$ cat src/rtl/radiation_sensor_app_if.sv
// Byte-wide application RX/TX link between the ISO 14443A core and the
// radiation sensor application responder.
interface radiation_sensor_app_if;
    logic       rx_soc;
    logic       rx_eoc;
    logic       rx_error;
    logic [7:0] rx_data;
    logic       rx_data_valid;
    logic [7:0] tx_data;
    logic       tx_data_valid;
    logic       tx_req;
    logic       app_resend_last;

    modport master (
        output rx_soc, rx_eoc, rx_error, rx_data, rx_data_valid, tx_req, app_resend_last,
        input  tx_data, tx_data_valid
    );

    modport slave (
        input  rx_soc, rx_eoc, rx_error, rx_data, rx_data_valid, tx_req, app_resend_last,
        output tx_data, tx_data_valid
    );
endinterface

$ cat src/rtl/radiation_sensor_app.sv
// Radiation sensor PICC application layer: event counter, one-byte command
// parser and response buffer with verbatim resend.
module radiation_sensor_app #(
    parameter logic [7:0] VERSION = 8'h01
) (
    input  logic                          clk,
    input  logic                          rst_n,
    input  logic                          event_pulse,
    radiation_sensor_app_if.slave         bus
);
    localparam int unsigned CNT_W = 32;
    localparam int unsigned LEN_W = 3;
    localparam int unsigned BUF_N = 5;

    typedef enum logic [1:0] {
        ST_IDLE = 2'd0,
        ST_RX   = 2'd1,
        ST_TX   = 2'd2
    } state_e;

    state_e                  state_q;
    logic [7:0]              cmd_q;
    logic [1:0]              rx_cnt_q;
    logic [BUF_N-1:0][7:0]   buf_q;
    logic [LEN_W-1:0]        len_q;
    logic [LEN_W-1:0]        idx_q;
    logic                    has_resp_q;
    logic [CNT_W-1:0]        cnt_q;
    logic [CNT_W-1:0]        cnt_d;
    logic [7:0]              tx_data_q;
    logic                    tx_valid_q;

    logic [BUF_N-1:0][7:0]   resp_c;
    logic [LEN_W-1:0]        resp_len_c;
    logic                    clear_c;

    // Response frame built from the captured command and the live count
    always_comb begin
        resp_c     = '0;
        resp_len_c = LEN_W'(2);
        if (rx_cnt_q == 2'd2) begin
            resp_c[0] = 8'hFE;
            resp_c[1] = cmd_q;
        end else begin
            case (cmd_q)
                8'h01: begin
                    resp_c     = {cnt_q[7:0], cnt_q[15:8], cnt_q[23:16], cnt_q[31:24], 8'h01};
                    resp_len_c = LEN_W'(5);
                end
                8'h02: begin
                    resp_c[0]  = 8'h02;
                    resp_len_c = LEN_W'(1);
                end
                8'h03: begin
                    resp_c[0] = 8'h03;
                    resp_c[1] = VERSION;
                end
                default: begin
                    resp_c[0] = 8'hFF;
                    resp_c[1] = cmd_q;
                end
            endcase
        end
    end

    // A clear that coincides with an event leaves that event counted
    always_comb begin
        clear_c = (state_q == ST_RX) && bus.rx_eoc && !bus.rx_error && !bus.rx_soc &&
                  (rx_cnt_q == 2'd1) && (cmd_q == 8'h02);
        cnt_d   = cnt_q;
        if (event_pulse && (cnt_q != {CNT_W{1'b1}})) begin
            cnt_d = cnt_q + CNT_W'(1);
        end
        if (clear_c) begin
            cnt_d = CNT_W'(event_pulse);
        end
    end

    always_ff @(posedge clk or negedge rst_n) begin
        if (!rst_n) begin
            state_q    <= ST_IDLE;
            cmd_q      <= '0;
            rx_cnt_q   <= '0;
            buf_q      <= '0;
            len_q      <= '0;
            idx_q      <= '0;
            has_resp_q <= 1'b0;
            cnt_q      <= '0;
            tx_data_q  <= '0;
            tx_valid_q <= 1'b0;
        end else begin
            cnt_q <= cnt_d;
            case (state_q)
                ST_IDLE: begin
                    if (bus.rx_soc) begin
                        state_q  <= ST_RX;
                        rx_cnt_q <= '0;
                    end else if (bus.app_resend_last && has_resp_q) begin
                        state_q    <= ST_TX;
                        idx_q      <= '0;
                        tx_data_q  <= buf_q[0];
                        tx_valid_q <= 1'b1;
                    end
                end
                ST_RX: begin
                    if (bus.rx_soc) begin
                        rx_cnt_q <= '0;
                    end else if (bus.rx_eoc) begin
                        if (bus.rx_error || (rx_cnt_q == 2'd0)) begin
                            state_q <= ST_IDLE;
                        end else begin
                            state_q    <= ST_TX;
                            buf_q      <= resp_c;
                            len_q      <= resp_len_c;
                            has_resp_q <= 1'b1;
                            idx_q      <= '0;
                            tx_data_q  <= resp_c[0];
                            tx_valid_q <= 1'b1;
                        end
                    end else if (bus.rx_data_valid) begin
                        if (rx_cnt_q == 2'd0) begin
                            cmd_q <= bus.rx_data;
                        end
                        if (rx_cnt_q != 2'd2) begin
                            rx_cnt_q <= rx_cnt_q + 2'd1;
                        end
                    end
                end
                ST_TX: begin
                    if (bus.rx_soc) begin
                        state_q    <= ST_RX;
                        rx_cnt_q   <= '0;
                        tx_valid_q <= 1'b0;
                    end else if (bus.tx_req) begin
                        if (idx_q == (len_q - LEN_W'(1))) begin
                            state_q    <= ST_IDLE;
                            idx_q      <= '0;
                            tx_valid_q <= 1'b0;
                        end else begin
                            idx_q     <= idx_q + LEN_W'(1);
                            tx_data_q <= buf_q[idx_q + LEN_W'(1)];
                        end
                    end
                end
                default: begin
                    state_q    <= ST_IDLE;
                    tx_valid_q <= 1'b0;
                end
            endcase
        end
    end

    assign bus.tx_data       = tx_data_q;
    assign bus.tx_data_valid = tx_valid_q;
endmodule

$ cat src/flat_wrapper.sv
// flat-port wrapper written by rule: the top's interface ports become plain ports
module radiation_sensor_app_flat 
#(
    parameter logic [7:0] VERSION = 8'h01
)
  (clk, rst_n, event_pulse, bus_rx_soc, bus_rx_eoc, bus_rx_error, bus_rx_data, bus_rx_data_valid, bus_tx_req, bus_app_resend_last, bus_tx_data, bus_tx_data_valid);
  radiation_sensor_app_if bus_i ();
  input  logic clk;
  input  logic rst_n;
  input  logic event_pulse;
  input wire logic [$bits(bus_i.rx_soc)-1:0] bus_rx_soc;
  input wire logic [$bits(bus_i.rx_eoc)-1:0] bus_rx_eoc;
  input wire logic [$bits(bus_i.rx_error)-1:0] bus_rx_error;
  input wire logic [$bits(bus_i.rx_data)-1:0] bus_rx_data;
  input wire logic [$bits(bus_i.rx_data_valid)-1:0] bus_rx_data_valid;
  input wire logic [$bits(bus_i.tx_req)-1:0] bus_tx_req;
  input wire logic [$bits(bus_i.app_resend_last)-1:0] bus_app_resend_last;
  output wire logic [$bits(bus_i.tx_data)-1:0] bus_tx_data;
  output wire logic [$bits(bus_i.tx_data_valid)-1:0] bus_tx_data_valid;
  assign bus_i.rx_soc = bus_rx_soc;
  assign bus_i.rx_eoc = bus_rx_eoc;
  assign bus_i.rx_error = bus_rx_error;
  assign bus_i.rx_data = bus_rx_data;
  assign bus_i.rx_data_valid = bus_rx_data_valid;
  assign bus_i.tx_req = bus_tx_req;
  assign bus_i.app_resend_last = bus_app_resend_last;
  assign bus_tx_data = bus_i.tx_data;
  assign bus_tx_data_valid = bus_i.tx_data_valid;
  radiation_sensor_app #(.VERSION(VERSION)) u_core (.clk(clk), .rst_n(rst_n), .event_pulse(event_pulse), .bus(bus_i));
endmodule
$ cat config.mk
export PLATFORM = asap7
export DESIGN_NAME = radiation_sensor_app_flat
export DESIGN_NICKNAME = d
export VERILOG_FILES = /design/src/rtl/radiation_sensor_app_if.sv /design/src/rtl/radiation_sensor_app.sv /design/src/flat_wrapper.sv
export SDC_FILE = /design/constraint.sdc
export NUM_CORES = 1
export LEC_CHECK = 0
export ABC_AREA = 1
export ABC_CLOCK_PERIOD_IN_PS = 500
export BUFFER_PORTS_ARGS = -buffer_cell BUFx4_ASAP7_75t_R
export CAP_MARGIN = 20
export CORE_MARGIN = 1
export CORE_UTILIZATION = 45
export CORNER = TC
export CTS_CLUSTER_DIAMETER = 30
export DETAILED_ROUTE_END_ITERATION = 12
export PLACE_DENSITY = 0.62
export SYNTH_ARGS = -nofsm -noshare
export SYNTH_HDL_FRONTEND = slang
export SYNTH_SLANG_ARGS = --single-unit
$ cat constraint.sdc
# times in ps, capacitances in fF
create_clock -name clk -period 500 [get_ports clk]
set_input_delay 50 -clock clk [delete_from_list [all_inputs] [get_ports clk]]
set_output_delay 50 -clock clk [all_outputs]
set_load 10 [all_outputs]
; After elaboration in Yosys (flattened, before gate mapping)
; Index checks and enable logic that the tools add are counted.
[totals]
reg_bits = 100
[op_classes]
reduce_logical = 23
bitwise = 3
n_lt_le_gt_ge = 1
eq_ne = 25
n_addsub = 4
muxes = 53
[ops]
columns = cell, n
row1 = $mux W8, 9
row2 = $pmux W8 S3, 3
row3 = $mux W32, 2
row4 = $mux W24, 2
row5 = $add A32 B1 Y32 const B, 1
row6 = $ne A32 B32 Y1 const B, 1
row7 = $mux W3, 9
row8 = $mux W2, 13
row9 = $bmux W8 S3, 1
row10 = $eq A8 B2 Y1 const B, 2
row11 = $mux W16, 1
row12 = $ne A2 B2 Y1 const B, 8
row13 = $reduce_and A5 Y1, 3
row14 = $ne A3 B3 Y1 const B, 4
row15 = $pmux W3 S3, 1
row16 = $reduce_and A9 Y1, 1
row17 = $eq A8 B1 Y1 const B, 1
row18 = $mux W1, 8
row19 = $reduce_and A8 Y1, 1
row20 = $logic_and A1 B1 Y1, 7
row21 = $reduce_and A7 Y1, 1
row22 = $ne A3 B2 Y1 const B, 2
row23 = $pmux W2 S3, 1
row24 = $pmux W3 S2, 1
row25 = other kinds (18), 26

; Logic depth before layout (Yosys ltp)
; Gate-level depths: netlist of run 1.
[logic_depth]
ltp_word = 7
ltp_mapped = 11
mapped_depth_nobuf = 10

; Worst setup path after synthesis of run 1
; OpenSTA, ideal clock, no wires.
[synth_timing]
path_kind = register to register
from = register u_core.cnt_q[1]
to = register u_core.cnt_q[14]
setup_ps = 26.3
setup_slack_ps = 186.0
n_path_buf = 2
arrival_ps = 287.7
required_time_ps = 473.7
period_less_slack_ps = 314.0
path_stages_with_launch = 10
path_cell_list = DFFASRHQNx1 -> NOR2x2 -> NAND2x2 -> NOR2x2 -> NAND2x2 -> OAI21x1 -> BUFx6f -> BUFx12f -> OR3x1 -> AOI21x1
[synth_via]
elab_chain_cells = 3
[synth_rtl]
columns = element, line_no
row1 = "start, declared", radiation_sensor_app.sv:28  ; logic [CNT_W-1:0] cnt_q;
row2 = "start signal, assigned", radiation_sensor_app.sv:92  ; cnt_q <= cnt_d;
row3 = $add A32 B1 Y32 / $ne A32 B32 Y1 (equally long branches), "radiation_sensor_app.sv:72, radiation_sensor_app.sv:71"
row4 = $mux W32 / $logic_and A1 B1 Y1 (equally long branches), radiation_sensor_app.sv:71  ; if (event_pulse && (cnt_q != {CNT_W{1'b1}})) begin
row5 = $mux W32 / $reduce_bool A2 Y1 (equally long branches), -
; Several ways; a longest one is shown, not always the timed one. The select of a mux whose other input is x is not followed.
; A chain may end at the register's enable or synchronous reset.

; Worst setup path after layout of run 1
[layout_timing]
from = register u_core.state_q[1]
to = register u_core.buf_q[1] in the netlist's numbering
[layout_via]
elab_chain_cells = 2
[layout_rtl]
columns = element, line_no
row1 = "start, declared", radiation_sensor_app.sv:21  ; state_e state_q;
row2 = "start signal, assigned", radiation_sensor_app.sv:81  ; state_q <= ST_IDLE;
row3 = "start signal, assigned", radiation_sensor_app.sv:96  ; state_q <= ST_RX;
row4 = "start signal, assigned", radiation_sensor_app.sv:99  ; state_q <= ST_TX;
row5 = $eq A2 B1 Y1, radiation_sensor_app.sv:93  ; case (state_q)
row6 = $reduce_and A4 Y1 (no line), -
row7 = "end signal, assigned", radiation_sensor_app.sv:113  ; buf_q <= resp_c;
row8 = "end, declared", radiation_sensor_app.sv:24  ; logic [BUF_N-1:0][7:0] buf_q;
; Every way passes these cells.

==> out/qor_table.md, run 1 <==
| Step | Parameter | Reported |
|:---|:---|:---|
| synthesis | Mapped Area | 86.9 sq um |
| worst setup path | Kind of end point of the critical path | flop |
| worst setup path | Worst R2R End | u_core.buf_q[1] |
| synthesis | Primary flip-flop cell chosen by synthesis mapping | DFFASRHQNx1 |
| pwr | Net switching power of the design | 0.434 mW |
| worst setup path | Combined buffer and inverter count along the critical path | 2 |
| finish | Signed area change from the synthesized netlist to the final layout | 10.6% |
| floorplanning | Overall die area | 253 sq um |
| routing | Detailed-router iteration count before antenna repair | 3 |
| floorplanning | Number of I/O pins | 26 |
| pwr | Switching share of power | 0.439 |
| clock network | Count of hold buffers inserted by post-cts repair | 0 |
| worst setup path | Largest stage delay, worst path | 96 ps |
| global routing | Global-route congestion overflow total | 0 |
| routing | Routed len/inst | 2.04 um |
| worst setup path | Launch instance of the worst register-to-register path | u_core.state_q[1] |
| clock network | Number of clock sinks | 95 |
| routing | Total wire length after detailed routing | 1700 um |
| finish | Most used cells in the layout excluding fill and tap cells | DFFASRHQNx1 (95), TIEHIx1 (95), NOR2x1 (88) |
| clock network | Cell at the root of the clock tree | BUFx4 |
| routing | DRC errors left | 0 |
| floorplanning | Die Height | 15.9 um |
| worst setup path | Worst Path Arrival | 478 ps |
| placement | Placed cell count | 818 |
| timing | Crit path time final | 429 ps |
| clock network | Clock latency of the later-clocked register in the worst-skew pair | 67 ps |
| routing | Length of routed wiring on M2 | 701 um |
| pwr | Proportion of power drawn by combinational gates | 0.454 |
| worst setup path | Category of the most critical setup path | flop to flop |
| pwr | Peak supply drop | 2.49 mV |
| timing | Relative max-transition margin | 0.308 |
| clock network | Clock tree from TritonCTS | built |
| floorplanning | CORE AREA | 190 sq um |
| pwr | Clk pwr share | 0.131 |
| floorplanning | Overall die width | 15.9 um |
| routing | Total number of vias | 5772 |
| synthesis | Synthesized area per cell | 0.141 sq um |
| worst setup path | Required @ worst endpoint | 549 ps |
| timing | Number of hold-slack violations in the final timing report | 0 |
| finish | Fraction of final layout cells sized beyond drive strength 1 | 0.160 |
| worst setup path | Slowest cell on the critical path | DFFASRHQNx1 |
| worst setup path | Critical-path cell list | NAND2x2 > INVx3 > AND3x1 > NAND2x2 > NOR3x2 > INVx5 > OA21x2 |
| placement | Cell area after placement | 94.4 sq um |
| placement | Number of buffers inserted by port buffering | 25 |
| worst setup path | Max Fanout on Critical Path | 25 |
| placement | Worst slack after detailed placement | 83.4 ps |
| global routing | First-pass GRT wire length | 2710 um |
| routing | Iter 0 DRT Violations | 142 |
| routing | Post-route antenna net violation count | 0 |
| routing | Via density per instance | 6.92 |
| synthesis | Number of flip-flops and latches in the synthesized netlist | 95 |
| run status | Result of the run | finished, final reports clean |
| global routing | Largest net degree at the start of global routing | 79 |
| pwr | Pwr per Cell Area | 10300 nW/um^2 |
| placement | Routability cong. | 0.562 |
| finish | Diodes inserted | 0 |
| timing | Final Worst Setup Slack | 71.0 ps |
| flow run | Total of max-cap violations | 0 |
| clock network | Post-CTS setup repair buffer count | 0 |
| pwr | Leakage | 67.3 nW |
| clock network | Clock-pin transition on the worst setup and hold timing paths | 30 ps |
| worst setup path | Register-to-register setup slack | 71 ps |
| clock network | Largest buffer count on any clock path | 2 |
| clock network | H-tree lvl count | 3 |
| worst setup path | Most common cell type on the critical path | NAND2x2 |
| floorplanning | Site row count | 51 |
| timing | Slew Viols, Final | 0 |
| global routing | All-Layer GR Usage | 0.0853 |
| floorplanning | Initial Utilization | 0.457 |
| synthesis | Share of synthesized flip-flops with an asynchronous set or reset | 1.00 |
| global routing | Number of global-route vias before repair | 5232 |
| worst setup path | Cell family with the largest share of critical-path delay | simple AND/OR/NAND/NOR gates |
| finish | Final non-filler cell area | 96.1 sq um |
| synthesis | Number of standard cells after synthesis | 617 |
| timing | Upper clock frequency limit | 2.33 GHz |
| timing | Actual transition at the worst max-transition pin | 221 ps |
| synthesis | Sequential cell area fraction in the yosys report | 0.414 |
| min path | Tightest Hold Check Type | primary input to async pin |
| pwr | Total internal power | 0.555 mW |
| timing | Final TNS setup | 0 ps |
| clock network | CTS-repair resized insts | 0 |
| placement | HPWL reported at the end of detailed placement | 1300 um |
| worst setup path | Kind of start point of the critical path | flop |
| timing | Final setup violation count | 0 |
| finish | Final Net Count | 744 |
| clock network | CTS buffer count | 9 |
| routing | Total M4 wirelength after detailed routing | 113 um |
| timing | Clock skew after layout | 5.52 ps |
| finish | Non-filler instance count after layout | 834 |
| pwr | Total Power | 0.989 mW |
| timing | Post-route clock period utilization | 0.858 |
| timing | Unrepaired setup endpoints after global routing | no |
| worst setup path | Critical path origin | u_core.state_q[1] |
| pwr | Sequential power share | 0.414 |
| routing | Routed wire length on M3 | 846 um |
| synthesis | Ys Warns | 1 |
| synthesis | Distinct cell type count of the synthesized netlist | 38 |
| worst setup path | Length in cells of the worst reg-to-reg path | 7 |
power groups by stage:
| stage | registers, mW | logic, mW | clock network, mW |
|---|---|---|---|
| 2_1_floorplan | 0.388 | 0.417 | 0 |
| 3_3_place_gp | 0.416 | 0.446 | 0 |
| 3_5_place_dp | 0.417 | 0.450 | 0 |
| 4_1_cts | 0.410 | 0.451 | 0.133 |
| 5_1_grt | 0.416 | 0.473 | 0.139 |
| 6_report | 0.410 | 0.450 | 0.130 |
registers in the layout, indices dropped and copies added (netlist names):
register	cells
u_core.cnt_q	32
u_core.has_resp_q	1
u_core.cmd_q	8
u_core.bus.tx_data_valid	1
u_core.buf_q	35
u_core.len_q	3
u_core.state_q	2
u_core.rx_cnt_q	2
u_core.idx_q	3
u_core.bus.tx_data	8
synth_stat cells (2+ instances only):
cell,count,area share
AND2x2,31,0.031
AND3x1,16,0.016
AND4x1,3,0.0035
AO21x1,40,0.040
AO22x1,3,0.0045
AOI211x1,3,0.0060
AOI21x1,37,0.050
AOI22x1,5,0.0084
BUFx2,7,0.0059
BUFx3,8,0.0080
BUFx4f,5,0.0067
BUFx6f,4,0.0067
DFFASRHQNx1,95,0.41
INVx1,69,0.035
INVx3,2,0.0017
NAND2x1,58,0.058
NAND2x2,5,0.0084
NAND3x1,8,0.015
NOR2x1,88,0.089
NOR2x2,3,0.0050
NOR3x1,11,0.020
OA21x2,14,0.016
OAI21x1,38,0.051
OAI22x1,29,0.049
OR3x1,8,0.0080
OR4x1,8,0.0094
XNOR2x2,2,0.0037
XOR2x2,7,0.013
worst max path at each step:
stage               slack [ps]  cells past startpoint                to
global route                54                      7   u_core.buf_q[1]
finish                      71                      7   u_core.buf_q[1]
CTS                         78                      7   u_core.buf_q[1]
floorplan                  186                      9  u_core.cnt_q[14]
detailed placement          83                      7   u_core.buf_q[1]
global placement            98                      8   u_core.len_q[1]
final cells by class:
cell class	instances	area [sq um]
sequential	95	36.0
timing repair buffer	30	3.05
clock buffer	12	1.34
clock inverter	4	0.350
tie	95	4.16
multi-input combinational	423	44.9
inverter	73	3.32
tap	102	2.97
fill	957	94.2
per-stage QoR:
step / util / hold slack (ps)
floorplan: - / 28.8
global placement: 0.495 / 58.9
detailed placement: 0.496 / 58.4
CTS: 0.505 / 4.13
global route: 0.505 / 1.34
finish: 0.505 / 0.0188
logic make-up (layout without fill, tap and decap cells):
group,count (synthesis),in the layout,share of synthesized area
xor gates and xnor gates,9,9,0.0166
DFF,95,95,0.414
and+or+nand+nor,243,243,0.273
other,1,95,0.000503
buffers and inverters,98,119,0.0686
AOI/OAI and AO/OA,171,171,0.227
worst reg2reg max path, stage delays in order (launching register included):
cell and delay [ps]:
DFFASRHQNx1 96, NAND2x2 45, INVx3 20, AND3x1 41, NAND2x2 67, NOR3x2 58, INVx5 47, OA21x2 36
per-layer routing:
layer / up-vias / track usage / share of wire
M3: 241 / 0.169 / 0.50
M5: 0 / 0.0206 / 0.022
M2: 3335 / 0.213 / 0.41
M6: 0 / 0 / 0
M1: 2163 / - / -
M4: 33 / 0.0141 / 0.067
M7: - / 0 / 0
No activity file was read; power rests on OpenSTA's default activity.
==> inputs of run 2 (changes only) <==
- CORE_MARGIN: 1 -> 0.5
- PLACE_DENSITY: 0.62 -> 0.59
==> out/qor_table.md, run 2 (synthesized netlist as in run 1, its figures left out) <==
| Step | Parameter | Reported | vs previous |
|:---|:---|:---|:---|
| global routing | Global-route track usage on M4 | 0.0141 | about the same |
| worst setup path | Combined buffer and inverter count along the critical path | 2 | unchanged |
| clock network | Post-CTS setup repair buffer count | 0 | unchanged |
| worst setup path | Critical-path cell list | NAND2x2 > INVx3 > AND3x1 > NAND2x2 > INVx2 > AND2x2 > AOI21x1 | was NAND2x2 > INVx3 > AND3x1 > NAND2x2 > NOR3x2 > INVx5 > OA21x2 |
| placement | HPWL reported at the end of detailed placement | 1300 um | about the same |
| timing | Slew Viols, Final | 0 | unchanged |
| routing | Post-route antenna net violation count | 0 | unchanged |
| timing | Final setup violation count | 0 | unchanged |
| floorplanning | Site row count | 51 | unchanged |
| finish | Number of flip-flops under the largest register name | 35 | unchanged |
| clock network | Clock tree from TritonCTS | built | unchanged |
| run status | Result of the run | finished, final reports clean | unchanged |
| clock network | CTS-repair resized insts | 0 | unchanged |
| timing | Final TNS setup | 0 ps | unchanged |
| timing | Upper clock frequency limit | 2.27 GHz | was 2.33 GHz |
| placement | Worst slack after detailed placement | 63.4 ps | was 83.4 ps |
| global routing | First-pass GRT wire length | 2730 um | was 2710 um |
| timing | Relative max-transition margin | 0.0845 | was 0.308 |
| floorplanning | Overall die area | 222 sq um | was 253 sq um |
| timing | Final Worst Setup Slack | 59.5 ps | was 71.0 ps |
| worst setup path | Slowest cell on the critical path | DFFASRHQNx1 | unchanged |
| finish | Most used cells in the layout excluding fill and tap cells | DFFASRHQNx1 (95), TIEHIx1 (95), NOR2x1 (88) | unchanged |
| worst setup path | Required @ worst endpoint | 547 ps | was 549 ps |
| global routing | All-Layer GR Usage | 0.0972 | was 0.0853 |
| worst setup path | Worst Path Arrival | 488 ps | was 478 ps |
| min path | Tightest Hold Check Type | primary input to flop | was primary input to async pin |
| clock network | Cell at the root of the clock tree | BUFx4 | unchanged |
| routing | DRC errors left | 0 | unchanged |
| finish | Final Net Count | 743 | was 744 |
| global routing | Global-route congestion overflow total | 0 | unchanged |
| routing | Detailed-router iteration count before antenna repair | 3 | unchanged |
| floorplanning | CORE AREA | 190 sq um | unchanged |
| floorplanning | Overall die width | 14.9 um | was 15.9 um |
| placement | Number of buffers inserted by port buffering | 25 | unchanged |
| clock network | Clock latency of the later-clocked register in the worst-skew pair | 67 ps | about the same |
| pwr | Peak supply drop | 2.35 mV | was 2.49 mV |
| worst setup path | Category of the most critical setup path | flop to flop | unchanged |
| finish | Register name with the most flops | u_core.buf_q | unchanged |
| timing | Post-route clock period utilization | 0.881 | was 0.858 |
| flow run | Total of max-cap violations | 0 | unchanged |
| routing | Routed len/inst | 2.03 um | was 2.04 um |
| timing | Clock skew after layout | 5.21 ps | was 5.52 ps |
| routing | Total number of vias | 5706 | was 5772 |
| worst setup path | Kind of start point of the critical path | flop | unchanged |
| finish | Top flop regs | u_core.buf_q x35, u_core.cnt_q x32 | unchanged |
| global routing | M2 Usage GRT | 0.245 | was 0.213 |
| finish | Number of filler instances in the final layout | 1044 | was 957 |
| global routing | Largest net degree at the start of global routing | 96 | was 79 |
| timing | Number of hold-slack violations in the final timing report | 0 | unchanged |
| pwr | Pwr per Cell Area | 10300 nW/um^2 | about the same |
| clock network | Number of clock sinks | 95 | unchanged |
| worst setup path | Max Fanout on Critical Path | 25 | unchanged |
| timing | Final-layout worst hold slack | 6.97 ps | was 0.0188 ps |
| clock network | CTS buffer count | 9 | unchanged |
| floorplanning | Number of I/O pins | 26 | unchanged |
| timing | Unrepaired setup endpoints after global routing | no | unchanged |
| finish | Diodes inserted | 0 | unchanged |
| worst setup path | Cell family with the largest share of critical-path delay | simple AND/OR/NAND/NOR gates | unchanged |
| clock network | Clock-pin transition on the worst setup and hold timing paths | 29 ps | was 30 ps |
| clock network | Largest buffer count on any clock path | 2 | unchanged |
| timing | Actual transition at the worst max-transition pin | 293 ps | was 221 ps |
| finish | Signed area change from the synthesized netlist to the final layout | 10.4% | was 10.6% |
| worst setup path | Largest stage delay, worst path | 96 ps | about the same |
| worst setup path | Kind of end point of the critical path | flop | unchanged |
| clock network | H-tree lvl count | 3 | unchanged |
| worst setup path | Most common cell type on the critical path | NAND2x2 | unchanged |
| routing | Total wire length after detailed routing | 1690 um | was 1700 um |
| floorplanning | Die Height | 14.9 um | was 15.9 um |
| global routing | Busiest grt layer | M2 | unchanged |
| pwr | Leakage | 67.0 nW | was 67.3 nW |
| finish | Fraction of final layout cells sized beyond drive strength 1 | 0.159 | was 0.160 |
| global routing | Number of global-route vias before repair | 5178 | was 5232 |
| floorplanning | Initial Utilization | 0.457 | unchanged |
| routing | Via density per instance | 6.85 | was 6.92 |
| routing | Iter 0 DRT Violations | 116 | was 142 |
| clock network | Count of hold buffers inserted by post-cts repair | 0 | unchanged |
| placement | Routability cong. | 0.553 | was 0.562 |
| global routing | M3 global-route usage | 0.192 | was 0.169 |
| timing | Crit path time final | 440 ps | was 429 ps |
-- run 2: per-stage QoR --
stage | total power [mW] | area, sq um | cells | util
3_3_place_gp | 0.863 | 94.1 | 815 | 0.494
3_5_place_dp | 0.868 | 94.3 | 816 | 0.495
2_1_floorplan | 0.805 | 91.1 | 711 | -
5_1_grt | 1.03 | 96.0 | 833 | 0.504
4_1_cts | 0.991 | 95.9 | 832 | 0.504
6_report | 0.986 | 96.0 | 833 | 0.504
-- run 2: final cells by class --
cell class	count	area [sq um]	share of cell area
Multi-Input combinational cell	423	44.9	0.468
Sequential cell	95	36.0	0.375
Tie cell	95	4.16	0.0433
Inverter	73	3.32	0.0346
Tap cell	102	2.97	0.0310
Timing Repair Buffer	29	2.95	0.0307
Clock buffer	11	1.27	0.0132
Clock inverter	5	0.379	0.00395
-- run 2: worst paths after layout --
kind                                   start                     to  slack, ps  cells after the start
min in group asynchronous              rst_n  u_core.bus.tx_data[2]          9                      1
hold reg to reg            u_core.has_resp_q      u_core.has_resp_q         58                      1
setup / recovery           u_core.state_q[1]        u_core.len_q[1]         60                      7
max in group asynchronous              rst_n       u_core.cnt_q[24]        408                      1
hold / removal                bus_rx_data[1]        u_core.cmd_q[1]          7                      2
setup reg to reg           u_core.state_q[1]        u_core.len_q[1]         60                      7
-- run 2: layer usage --
| layer | up-vias | wire length, um |
|---|---|---|
| M5 | 0 | 33 |
| M6 | 0 | 0 |
| M4 | 31 | 88 |
| M2 | 3290 | 712 |
| M7 | - | 0 |
| M3 | 224 | 859 |
| M1 | 2161 | - |
-- run 2: where the power goes --
group	internal [mW]	switching (mW)	total (mW)
logic	0.187	0.261	0.449
clock network	0.0501	0.0776	0.128
registers	0.316	0.0941	0.410
total	0.553	0.433	0.986
==> inputs of run 3 (changes only) <==
--- a/config.mk
+++ b/config.mk
@@ -10,8 +10,10 @@
 export BUFFER_PORTS_ARGS = -buffer_cell BUFx4_ASAP7_75t_R
 export CAP_MARGIN = 20
+export CORE_ASPECT_RATIO = 0.8
 export CORE_MARGIN = 0.5
 export CORE_UTILIZATION = 45
 export CORNER = TC
 export CTS_CLUSTER_DIAMETER = 30
+export CTS_CLUSTER_SIZE = 25
 export DETAILED_ROUTE_END_ITERATION = 12
 export PLACE_DENSITY = 0.59
==> constraint.sdc (replaced) <==
# times in ps, capacitances in fF
create_clock -name clk -period 500 [get_ports clk]
set_input_delay 25 -clock clk [delete_from_list [all_inputs] [get_ports clk]]
set_output_delay 25 -clock clk [all_outputs]
set_load 10 [all_outputs]
==> out/qor_table.md, run 3 (synthesized netlist as in run 1, its figures left out) <==
| Step | Parameter | Reported | vs previous |
|:---|:---|:---|:---|
| floorplanning | Overall die width | 16.5 um | was 14.9 um |
| placement | Routability cong. | 0.545 | was 0.553 |
| worst setup path | Max Fanout on Critical Path | 25 | unchanged |
| finish | Final non-filler cell area | 97.3 sq um | was 96.0 sq um |
| clock network | Clock-pin transition on the worst setup and hold timing paths | 28 ps | was 29 ps |
| pwr | Net switching power of the design | 0.434 mW | was 0.433 mW |
| floorplanning | Overall die area | 222 sq um | about the same |
| min path | Tightest Hold Check Type | primary input to async pin | was primary input to flop |
| timing | Clock skew after layout | 4.27 ps | was 5.21 ps |
| clock network | H-tree lvl count | 3 | unchanged |
| finish | Final Net Count | 766 | was 743 |
| pwr | Leakage | 68.8 nW | was 67.0 nW |
| run status | Result of the run | finished, final reports clean | unchanged |
| timing | Final-layout worst hold slack | 3.13 ps | was 6.97 ps |
| floorplanning | Die Height | 13.4 um | was 14.9 um |
| routing | Routed wire length on M3 | 832 um | was 859 um |
| pwr | Peak supply drop | 4.34 mV | was 2.35 mV |
| clock network | Largest buffer count on any clock path | 2 | unchanged |
| worst setup path | Kind of end point of the critical path | flop | unchanged |
| timing | Number of hold-slack violations in the final timing report | 0 | unchanged |
| routing | Total wire length after detailed routing | 1730 um | was 1690 um |
| worst setup path | Category of the most critical setup path | flop to flop | unchanged |
| clock network | Number of clock sinks | 95 | unchanged |
| routing | Post-route antenna net violation count | 0 | unchanged |
| routing | Length of routed wiring on M2 | 766 um | was 712 um |
| routing | Via density per instance | 6.89 | was 6.85 |
| finish | Top flop regs | u_core.buf_q x35, u_core.cnt_q x32 | unchanged |
| clock network | Clock latency of the later-clocked register in the worst-skew pair | 67 ps | about the same |
| finish | Most used cells in the layout excluding fill and tap cells | DFFASRHQNx1 (95), TIEHIx1 (95), NOR2x1 (88) | unchanged |
| global routing | Global-route congestion overflow total | 0 | unchanged |
| finish | Diodes inserted | 0 | unchanged |
| routing | Total M4 wirelength after detailed routing | 116 um | was 88 um |
| routing | Total number of vias | 5802 | was 5706 |
| floorplanning | Number of I/O pins | 26 | unchanged |
| timing | Final TNS setup | 0 ps | unchanged |
| worst setup path | Required @ worst endpoint | 554 ps | was 547 ps |
| clock network | Cell at the root of the clock tree | BUFx4 | unchanged |
| timing | Upper clock frequency limit | 2.41 GHz | was 2.27 GHz |
| routing | Iter 0 DRT Violations | 73 | was 116 |
| pwr | Clk pwr share | 0.131 | was 0.130 |
| finish | Signed area change from the synthesized netlist to the final layout | 11.9% | was 10.4% |
| routing | DRC errors left | 0 | unchanged |
| global routing | Number of global-route vias before repair | 5254 | was 5178 |
| placement | Cell area after placement | 94.1 sq um | was 94.3 sq um |
| global routing | All-Layer GR Usage | 0.0978 | was 0.0972 |
| global routing | Largest net degree at the start of global routing | 68 | was 96 |
| global routing | First-pass GRT wire length | 2740 um | was 2730 um |
| pwr | Switching share of power | 0.437 | was 0.439 |
| finish | Final core utilization | 0.517 | was 0.504 |
| timing | Actual transition at the worst max-transition pin | 206 ps | was 293 ps |
| timing | Unrepaired setup endpoints after global routing | no | unchanged |
| worst setup path | Kind of start point of the critical path | flop | unchanged |
| pwr | Proportion of power drawn by combinational gates | 0.458 | was 0.455 |
| routing | Detailed-router iteration count before antenna repair | 3 | unchanged |
| clock network | CTS buffer count | 9 | unchanged |
| flow run | Total of max-cap violations | 0 | unchanged |
| clock network | CTS-repair resized insts | 0 | unchanged |
| clock network | Clock tree from TritonCTS | built | unchanged |
| timing | Crit path time final | 414 ps | was 440 ps |
| timing | Relative max-transition margin | 0.355 | was 0.0845 |
| finish | Fraction of final layout cells sized beyond drive strength 1 | 0.182 | was 0.159 |
| floorplanning | CORE AREA | 188 sq um | was 190 sq um |
| timing | Post-route clock period utilization | 0.828 | was 0.881 |
| timing | Slew Viols, Final | 0 | unchanged |
| finish | Register name with the most flops | u_core.buf_q | unchanged |
| floorplanning | Initial Utilization | 0.462 | was 0.457 |
| placement | HPWL reported at the end of detailed placement | 1320 um | was 1300 um |
| placement | Number of buffers inserted by port buffering | 25 | unchanged |
| pwr | Total internal power | 0.560 mW | was 0.553 mW |
| timing | Final setup violation count | 0 | unchanged |
| pwr | Sequential power share | 0.411 | was 0.415 |
| routing | Routed len/inst | 2.06 um | was 2.03 um |
| floorplanning | Site row count | 45 | was 51 |
| finish | Number of flip-flops under the largest register name | 35 | unchanged |
| pwr | Pwr per Cell Area | 10200 nW/um^2 | was 10300 nW/um^2 |
| worst setup path | Worst Path Arrival | 468 ps | was 488 ps |
-- run 3: cell count changes in the layout (fill, tap and decap cells not counted) --
| cell | before | now |
|---|---|---|
| BUFx8 | 2 | 3 |
| INVx3 | 6 | 2 |
| BUFx3 | 2 | 4 |
| BUFx2 | 1 | 22 |
| INVx5 | 1 | 2 |
-- run 3: final timing paths --
kind,start,slack (ps),to,depth (start not counted)
max in group asynchronous,rst_n,353,u_core.cmd_q[3],4
hold reg to reg,u_core.buf_q[6],58,u_core.buf_q[6],1
setup / recovery,u_core.state_q[1],86,u_core.buf_q[1],7
setup reg to reg,u_core.state_q[1],86,u_core.buf_q[1],7
min in group clk,event_pulse,7,u_core.cnt_q[15],3
hold / removal,rst_n,3,u_core.cnt_q[4],3
-- run 3: timing repair --
| action | 4_1_cts | 5_1_grt |
|---|---|---|
| hold endpoints to repair | 76 | 0 |
| setup buffers | 0 | 0 |
| hold buffers | 22 | 0 |
-- run 3: layout make-up --
| class | instances | area [sq um] |
|---|---|---|
| inverters | 73 | 3.32 |
| clock inverters | 2 | 0.190 |
| multi-input cells | 423 | 44.9 |
| clock buffers | 12 | 1.44 |
| flip-flops and latches | 95 | 36.0 |
| fillers | 1026 | 91.0 |
| repair buffers | 52 | 4.65 |
| tie cells | 95 | 4.16 |
| well taps | 90 | 2.62 |
-- run 3: worst max-delay path: stages (launching register included) --
cell and delay, ps:
DFFASRHQNx1 95, NAND2x2 43, INVx3 19, AND3x1 40
NAND2x2 66, NOR3x2 52, INVx5 46, OA21x2 32
-- run 3: power by group through the flow --
stage               sequential (mW)  combinational (mW)  clock, mW
floorplan                     0.388               0.417          0
global placement              0.416               0.448          0
finish                        0.409               0.455      0.130
global route                  0.415               0.480      0.138
CTS                           0.409               0.456      0.133
detailed placement            0.416               0.453          0
-- run 3: through the flow --
| step | power, mW | setup WS (ps) | cells |
|---|---|---|---|
| detailed placement | 0.869 | 91.5 | 806 |
| global route | 1.03 | 67.9 | 842 |
| floorplan | 0.805 | 186 | 711 |
| CTS | 0.998 | 89.0 | 842 |
| finish | 0.994 | 85.8 | 842 |
| global placement | 0.863 | 98.6 | 805 |
-- run 3: layer usage --
metal / global-route usage / share of wire / vias up
M7: 0 / 0 / -
M6: 0 / 0 / 0
M5: 0.0158 / 0.010 / 0
M4: 0.0235 / 0.067 / 18
M3: 0.185 / 0.48 / 256
M2: 0.255 / 0.44 / 3323
M1: - / - / 2205
